$ cat config.mk
export PLATFORM = ihp-sg13g2
export DESIGN_NAME = btn_debounce_flat
export DESIGN_NICKNAME = d
export VERILOG_FILES = /design/src/rtl/btn_debounce_if.sv /design/src/rtl/btn_debounce.sv /design/src/flat_wrapper.sv
export SDC_FILE = /design/constraint.sdc
export NUM_CORES = 1
export LEC_CHECK = 0
export BUFFER_PORTS_ARGS = -buffer_cell sg13g2_buf_2
export CAP_MARGIN = 10
export CORE_MARGIN = 24
export CORE_UTILIZATION = 50
export DETAILED_ROUTE_END_ITERATION = 10
export HOLD_SLACK_MARGIN = 0.05
export PLACE_DENSITY = 0.78
export SETUP_SLACK_MARGIN = 0.3
export SLEW_MARGIN = 15
export SYNTH_ARGS = -nofsm -noshare
export SYNTH_HDL_FRONTEND = slang
export SYNTH_SLANG_ARGS = --single-unit
$ cat constraint.sdc
create_clock -name clk_in -period 0.9 [get_ports clk_in]
set_clock_uncertainty 0.1 [all_clocks]
set_input_delay 0.18 -clock clk_in [delete_from_list [all_inputs] [get_ports clk_in]]
set_output_delay 0.18 -clock clk_in [all_outputs]
set_load 0.1 [all_outputs]
$ cat src/rtl/btn_debounce_if.sv
// Button bank bus: raw pins and slow sampling clock in, filtered levels and event pulses out.
interface btn_debounce_if #(
    parameter int unsigned N_BTN = 4
);
    logic             clk_slow;
    logic [N_BTN-1:0] btn_raw;
    logic [N_BTN-1:0] btn_level;
    logic [N_BTN-1:0] btn_press;
    logic [N_BTN-1:0] btn_release;
    logic [N_BTN-1:0] btn_long;
    logic             sample_tick;

    // Stimulus / front-end side
    modport master (
        output clk_slow,
        output btn_raw,
        input  btn_level,
        input  btn_press,
        input  btn_release,
        input  btn_long,
        input  sample_tick
    );

    // Debouncer side
    modport slave (
        input  clk_slow,
        input  btn_raw,
        output btn_level,
        output btn_press,
        output btn_release,
        output btn_long,
        output sample_tick
    );
endinterface

$ cat src/rtl/btn_debounce.sv
// Push-button debouncer: synchronises active-low pins and the slow sampling clock,
// filters each button with a consecutive-sample counter and emits clean levels plus
// one-cycle press / release / long-press pulses.
// Optional feature macro: BTN_LONG_PRESS_EN (HELD state, hold counters, btn_long).
module btn_debounce #(
    parameter int unsigned N_BTN          = 4,
    parameter int unsigned STABLE_SAMPLES = 3,
    parameter int unsigned LONG_SAMPLES   = 12
) (
    input logic          clk_in,
    input logic          rst_n,
    btn_debounce_if.slave bus
);
    localparam int unsigned CNT_W = $clog2(STABLE_SAMPLES + 1);

`ifdef BTN_LONG_PRESS_EN
    localparam int unsigned HOLD_W = $clog2(LONG_SAMPLES + 1);
    typedef enum logic [1:0] {
        ST_RELEASED = 2'd0,
        ST_PRESSED  = 2'd1,
        ST_HELD     = 2'd2
    } state_t;
`else
    typedef enum logic {
        ST_RELEASED = 1'b0,
        ST_PRESSED  = 1'b1
    } state_t;
`endif

    // Reject parameter sets that would make the counters meaningless
    if (STABLE_SAMPLES < 1 || LONG_SAMPLES <= STABLE_SAMPLES) begin : g_bad_params
        $error("btn_debounce: need STABLE_SAMPLES >= 1 and LONG_SAMPLES > STABLE_SAMPLES");
    end

    logic [N_BTN-1:0] raw_s1, raw_s2;
    logic             slow_s1, slow_s2, slow_s3;
    logic             tick_q;

    state_t           state_q [N_BTN];
    logic [CNT_W-1:0] cnt_q   [N_BTN];
    logic [N_BTN-1:0] level_q, press_q, release_q;
    logic [N_BTN-1:0] press_acc_c, release_acc_c;
`ifdef BTN_LONG_PRESS_EN
    logic [HOLD_W-1:0] hold_q [N_BTN];
    logic [N_BTN-1:0]  long_q;
`endif

    // Two-flop synchronisers for pins (reset to released) and slow clock, plus edge flop
    always_ff @(posedge clk_in or negedge rst_n) begin
        if (!rst_n) begin
            raw_s1  <= '1;
            raw_s2  <= '1;
            slow_s1 <= 1'b0;
            slow_s2 <= 1'b0;
            slow_s3 <= 1'b0;
            tick_q  <= 1'b0;
        end else begin
            raw_s1  <= bus.btn_raw;
            raw_s2  <= raw_s1;
            slow_s1 <= bus.clk_slow;
            slow_s2 <= slow_s1;
            slow_s3 <= slow_s2;
            tick_q  <= slow_s2 & ~slow_s3;
        end
    end

    // A sample completes a run when it disagrees with the current level and the run is one short
    always_comb begin
        press_acc_c   = '0;
        release_acc_c = '0;
        for (int i = 0; i < N_BTN; i++) begin
            press_acc_c[i]   = ~raw_s2[i] && (cnt_q[i] == CNT_W'(STABLE_SAMPLES - 1));
            release_acc_c[i] =  raw_s2[i] && (cnt_q[i] == CNT_W'(STABLE_SAMPLES - 1));
        end
    end

    // Per-button filter FSM; advances only on sample_tick, pulses default low every cycle
    always_ff @(posedge clk_in or negedge rst_n) begin
        if (!rst_n) begin
            level_q   <= '0;
            press_q   <= '0;
            release_q <= '0;
            for (int i = 0; i < N_BTN; i++) begin
                state_q[i] <= ST_RELEASED;
                cnt_q[i]   <= '0;
            end
`ifdef BTN_LONG_PRESS_EN
            long_q <= '0;
            for (int i = 0; i < N_BTN; i++) begin
                hold_q[i] <= '0;
            end
`endif
        end else begin
            press_q   <= '0;
            release_q <= '0;
`ifdef BTN_LONG_PRESS_EN
            long_q    <= '0;
`endif
            if (tick_q) begin
                for (int i = 0; i < N_BTN; i++) begin
                    if (state_q[i] == ST_RELEASED) begin
                        if (press_acc_c[i]) begin
                            state_q[i] <= ST_PRESSED;
                            cnt_q[i]   <= '0;
                            press_q[i] <= 1'b1;
                            level_q[i] <= 1'b1;
                        end else if (~raw_s2[i]) begin
                            cnt_q[i] <= cnt_q[i] + CNT_W'(1);
                        end else begin
                            cnt_q[i] <= '0;
                        end
                    end else begin
                        // PRESSED and HELD share release counting
                        if (release_acc_c[i]) begin
                            state_q[i]   <= ST_RELEASED;
                            cnt_q[i]     <= '0;
                            release_q[i] <= 1'b1;
                            level_q[i]   <= 1'b0;
`ifdef BTN_LONG_PRESS_EN
                            hold_q[i]    <= '0;
`endif
                        end else if (raw_s2[i]) begin
                            cnt_q[i] <= cnt_q[i] + CNT_W'(1);
                        end else begin
                            cnt_q[i] <= '0;
                        end
`ifdef BTN_LONG_PRESS_EN
                        // Release wins over a long-press reached on the same tick
                        if (state_q[i] == ST_PRESSED && !release_acc_c[i]) begin
                            if (hold_q[i] == HOLD_W'(LONG_SAMPLES - 1)) begin
                                state_q[i] <= ST_HELD;
                                hold_q[i]  <= HOLD_W'(LONG_SAMPLES);
                                long_q[i]  <= 1'b1;
                            end else begin
                                hold_q[i] <= hold_q[i] + HOLD_W'(1);
                            end
                        end
`endif
                    end
                end
            end
        end
    end

    assign bus.btn_level   = level_q;
    assign bus.btn_press   = press_q;
    assign bus.btn_release = release_q;
    assign bus.sample_tick = tick_q;
`ifdef BTN_LONG_PRESS_EN
    assign bus.btn_long    = long_q;
`else
    assign bus.btn_long    = '0;
`endif

endmodule

$ cat src/flat_wrapper.sv
// flat-port wrapper written by rule: the top's interface ports become plain ports
module btn_debounce_flat 
#(
    parameter int unsigned N_BTN          = 4,
    parameter int unsigned STABLE_SAMPLES = 3,
    parameter int unsigned LONG_SAMPLES   = 12
)
  (clk_in, rst_n, bus_clk_slow, bus_btn_raw, bus_btn_level, bus_btn_press, bus_btn_release, bus_btn_long, bus_sample_tick);
  btn_debounce_if #(.N_BTN(N_BTN)) bus_i ();
  input logic clk_in;
  input logic rst_n;
  input wire logic [$bits(bus_i.clk_slow)-1:0] bus_clk_slow;
  input wire logic [$bits(bus_i.btn_raw)-1:0] bus_btn_raw;
  output wire logic [$bits(bus_i.btn_level)-1:0] bus_btn_level;
  output wire logic [$bits(bus_i.btn_press)-1:0] bus_btn_press;
  output wire logic [$bits(bus_i.btn_release)-1:0] bus_btn_release;
  output wire logic [$bits(bus_i.btn_long)-1:0] bus_btn_long;
  output wire logic [$bits(bus_i.sample_tick)-1:0] bus_sample_tick;
  assign bus_i.clk_slow = bus_clk_slow;
  assign bus_i.btn_raw = bus_btn_raw;
  assign bus_btn_level = bus_i.btn_level;
  assign bus_btn_press = bus_i.btn_press;
  assign bus_btn_release = bus_i.btn_release;
  assign bus_btn_long = bus_i.btn_long;
  assign bus_sample_tick = bus_i.sample_tick;
  btn_debounce #(.N_BTN(N_BTN), .STABLE_SAMPLES(STABLE_SAMPLES), .LONG_SAMPLES(LONG_SAMPLES)) u_core (.clk_in(clk_in), .rst_n(rst_n), .bus(bus_i));
endmodule
# == Yosys cells after proc, flatten, opt, wreduce, memory -nomap -nowiden ==
# Index checks and enable logic that the tools add are counted.
# classes
add_sub_neg,4
n_eq_ne,8
n_mux,58
n_bitwise,6
reduce_logical,16
# op_table
op,count
$mux W2,20
$mux W1,36
$reduce_and A3 Y1,4
$add A2 B1 Y2 const B,4
$eq A2 B2 Y1 const B,4
$logic_and A1 B1 Y1,8
$mux W4,2
$ne A2 B2 Y1 const B,4
$reduce_bool A2 Y1,4
$not A1 Y1,5
$and A1 B1 Y1,1
# totals
ff_bits,36
in_bits,7
word_cells,112

# == Longest topological paths before layout ==
# logic_depth
ltp_word,5
depth_mapped,4
ltp_nobuf,3

# == Least setup slack after synthesis ==
# No wires, ideal clock.
# synth_timing
path_kind,reg-to-reg
start,reg u_core.tick_q (netlist: u_core.bus.sample_tick)
end,reg u_core.level_q[0] (netlist: u_core.bus.btn_level[0])
t_arrival_ns,0.946
slack_ns,-0.270
path_stages_with_launch,4
n_path_buf,0
synth_period_minus_slack_ns,1.170
path_cell_list,dfrbpq_1 > nand3b_1 > o21ai_1 > o21ai_1
# synth_via
elab_chain_cells,1
# synth_rtl
item,line_no,source
"start, declared",btn_debounce.sv:37,logic tick_q;
"start signal, assigned",btn_debounce.sv:63,tick_q <= slow_s2 & ~slow_s3;
$reduce_and A3 Y1 (no source line),--,
"end signal, assigned",btn_debounce.sv:80,level_q <= '0;
"end signal, assigned by index",btn_debounce.sv:106,level_q[i] <= 1'b1;
"end signal, assigned by index",btn_debounce.sv:118,level_q[i] <= 1'b0;
"end, declared",btn_debounce.sv:41,"logic [N_BTN-1:0] level_q, press_q, release_q;"
# Every way passes these cells.
# A chain may end at the register's enable or synchronous reset.

# == Worst setup path after layout ==
# layout_timing
start,reg u_core.tick_q (netlist: u_core.bus.sample_tick)
end,out bus_sample_tick
# layout_lines
item,line_no,source
"end, declared",flat_wrapper.sv:18,output wire logic [$bits(bus_i.sample_tick)-1:0] bus_sample_tick;
# No word-level cell between the ends.

==> metrics.md <==
| Metric | Value |
|---|---|
| Pint | `3195 uW` |
| First-pass GRT wire length | `6.818 mm` |
| Total of max-cap violations | `0` |
| Num Clock Sinks | `36` |
| WS Path Type | `reg2out` |
| Unique cell type count in the Yosys netlist | `16` |
| Critical Path Sink Type | `primary output` |
| Overall Global Routing Usage | `4.450%` |
| Final WS setup | `-8.540 ps` |
| Worst skew pair latency | `220 ps` |
| Port Buffers | `19` |
| Cells on worst reg2reg path | `5` |
| Slowest-stage cell, CP | `dfrbpq_2` |
| WHS Path Cells | `2` |
| Vias in the first global route | `1072` |
| Synth warn | `1` |
| I/O Pins | `24` |
| WP depth | `2` |
| N_diodes | `0` |
| Drt drc | `0` |
| Die ar. | `14310 sq um` |
| Commonest non-fill, non-tap cells in the layout | `buf_1, nand2b_1, dfrbpq_2, dfrbpq_1, o21ai_1` |
| #FFs+latches synth | `36` |
| Cell area after layout | `3845 sq um` |
| Outcome | `finished, violations left` |
| Worst slew margin | `93.09%` |
| Clock share of power | `19.4%` |
| Pleak | `0.1065 uW` |
| Pins over their fanout limit | `0` |
| Seq/Total Area, Yosys | `68.74%` |
| Crit start category | `register` |
| FMAX | `1101 MHz` |
| Slew @ Worst Pin | `173.2 ps` |
| Core area | `4866 sq um` |
| Final period util | `100.9%` |
| Mean Syn Cell Area | `21.38 sq um` |
| Post-DP HPWL | `2.837 mm` |
| Layout Nets | `195` |
| Area grow syn2layout | `49.86%` |
| Final min period | `908.5 ps` |
| Logic pwr share | `15.5%` |
| Wire length per cell | `23.33 microns` |
| Hold Crit Start | `bus_btn_raw[3]` |
| DR iter-0 viols | `75` |
| Clock tree buffer depth | `2` |
| Origin of the critical flop-to-flop path | `u_core.bus.sample_tick$_DFF_PN0_` |
| Switching Share | `19.83%` |
| Delay-heaviest family, CP | `flip-flops` |
| Commonest non-fill, non-tap cell in the layout | `buf_1` |
| Mapped cell area | `2566 sq um` |
| CTS Buf Count | `9` |
| Failing checks | `negative hold slack, negative setup slack` |
| Final GP Congestion | `0.4889` |
| Root Buffer | `buf_4` |
| R2R setup slack | `0 ps` |
| Reported net switching power | `790.3 uW` |
| Worst Hold Path EP | `u_core.raw_s1[3]$_DFF_PN1_` |
| Critical Path Fanout Max | `6` |
| Fillers | `183` |
| Worst-path cell chain | `buf_8 -> buf_16` |
| Final Max Tran Viols | `0` |
| H-tree depth | `3` |
| Die Ht | `119.6 microns` |
| Final-report hold violation count | `4` |
| Share of cells above drive strength 1 | `38.86%` |
| Final core utilization | `79.01%` |
| Total Wirelength | `4.502 mm` |
| TNS Setup | `-11.31 ps` |
| Pin count of the biggest net entering global routing | `9` |
| Pwr dens | `1036 nW/um^2` |
| Die X | `119.6 microns` |
| Initial antenna violation count | `0` |
| Biggest cell delay along the critical path | `230 ps` |
| Peak supply drop | `6682 uV` |
| Area contributors post-synth | `dfrbpq_1, nand2b_1, o21ai_1, mux2_1, nor2_1` |
| Crit path buffers/inverters | `2` |
| Worst r2r dst | `u_core.bus.btn_press[1]$_DFF_PN0_` |
| TritonCTS clock tree | `built` |
| Setup-failing EPs final | `3` |
| Worst-path clk slew | `40 ps` |
| Initial Utilization | `52.72%` |
| ANT nets after route | `0` |
| Flop pwr share | `65.1%` |
| Hold Slack | `-34.07 ps` |
| Share of the synthesized area in the top cell type | `68.74%` |
| Worst Hold Class | `in2reg` |
| Placed Area | `2885 sq um` |
| Grt ovf | `0` |
| Critical Path RT | `620 ps` |
| Synthesized netlist cell count | `120` |
| Unrepaired setup endpoints after global routing | `true` |
| N_taps | `0` |
| Area leader, netlist | `dfrbpq_1` |
| Vias per inst | `5.352` |
| DR vias | `1033` |
| FP Rows | `18` |
| Drt pass-1 iters | `4` |
| Arr. time, crit path | `630 ps` |
-- flip-flops by register name, indices dropped and copies added (netlist names) --
signal,flops
u_core.raw_s2,4
u_core.bus.btn_release,4
u_core.cnt_q,8
u_core.bus.btn_press,4
u_core.raw_s1,4
u_core.slow_s2,1
u_core.slow_s1,1
u_core.slow_s3,1
u_core.bus.sample_tick,1
u_core.bus.btn_level,4
u_core.state_q,4
-- power by group through the flow --
stage	Combinational [uW]	Clock (uW)	Sequential [uW]
final	619	772	2590
after global routing	665	852	2620
after CTS	550	788	2580
after detailed placement	455	0	2590
after global placement	437	0	2570
after floorplan	315	0	2590
-- layout make-up --
cell class / instances / area, sq um / area share [%]
Inverter: 4 / 21.77 / 0.5663
Tie cell: 4 / 29.03 / 0.7551
Multi-Input combinational cell: 73 / 756.6 / 19.68
Timing Repair Buffer: 60 / 1065 / 27.70
Clock inverter: 4 / 21.77 / 0.5663
Clock buffer: 12 / 152.4 / 3.964
Sequential cell: 36 / 1798 / 46.77
-- synthesized netlist by cell type --
library cell and count:
dfrbpq_1 36, nand3b_1 4, nand2_1 4, nor2_1 8, nor2b_1 5, a21o_1 4
a21oi_1 4, inv_1 4, and2_1 4, nand2b_1 20, tielo 1, mux2_1 4
o21ai_1 16, buf_4 1, buf_1 4, buf_8 1
-- how the worst max path moves through the flow --
| stage | from | endpoint | slack, ps |
|---|---|---|---|
| detailed placement | u_core.bus.sample_tick$_DFF_PN0_ | u_core.bus.btn_level[3]$_DFFE_PN0P_ | 30 |
| CTS | u_core.bus.sample_tick$_DFF_PN0_ | bus_sample_tick | -5 |
| global placement | u_core.bus.sample_tick$_DFF_PN0_ | u_core.bus.btn_level[3]$_DFFE_PN0P_ | 70 |
| global route | u_core.bus.sample_tick$_DFF_PN0_ | bus_sample_tick | -50 |
| floorplan | u_core.bus.sample_tick$_DFF_PN0_ | u_core.bus.btn_level[0]$_DFFE_PN0P_ | -50 |
| finish | u_core.bus.sample_tick$_DFF_PN0_ | bus_sample_tick | -9 |
-- layer usage --
layer / part of all wire, % / GRT usage, % / wire length, microns / up-vias
Metal4: 3.8 / 0.1659 / 171 / 0
Metal2: 59 / 11.91 / 2658 / 441
Metal3: 37 / 6.408 / 1673 / 31
Metal1: - / - / - / 561
Metal5: 0 / 0 / 0 / -
-- worst reg2reg max path, stage delays in order, from the launching register on --
cell and delay (ps):
dfrbpq_2 230, buf_1 90, nand3b_1 120, buf_2 120, buf_2 80, nor2_2 50
-- metrics by stage --
stage / total power, uW / setup slack [ps] / cells / hold WS, ps
after floorplan: 2908 / -47.29 / 123 / 83.58
after global placement: 3009 / 72.36 / 149 / 85.32
after detailed placement: 3044 / 30.00 / 149 / 86.06
after CTS: 3916 / -5.021 / 185 / -55.26
after global routing: 4134 / -50.13 / 193 / -46.29
final: 3985 / -8.540 / 193 / -34.07
-- logic make-up after synthesis --
logic type             Yosys count  synth area share, %
AND/OR/NAND/NOR                 45                15.63
flip-flops                      36                68.74
AO/OA/AOI/OAI                   24                9.052
buffers and inverters           10                3.465
multiplexers                     4                2.829
other                            1               0.2829
-- repair_timing --
action,CTS,global route
pin swaps,4,6
setup endpoints to repair,37,37
resized for setup,46,20
endpoints found under the hold margin,5,5
setup buffers,20,7
No activity file was read; power rests on OpenSTA's default activity.
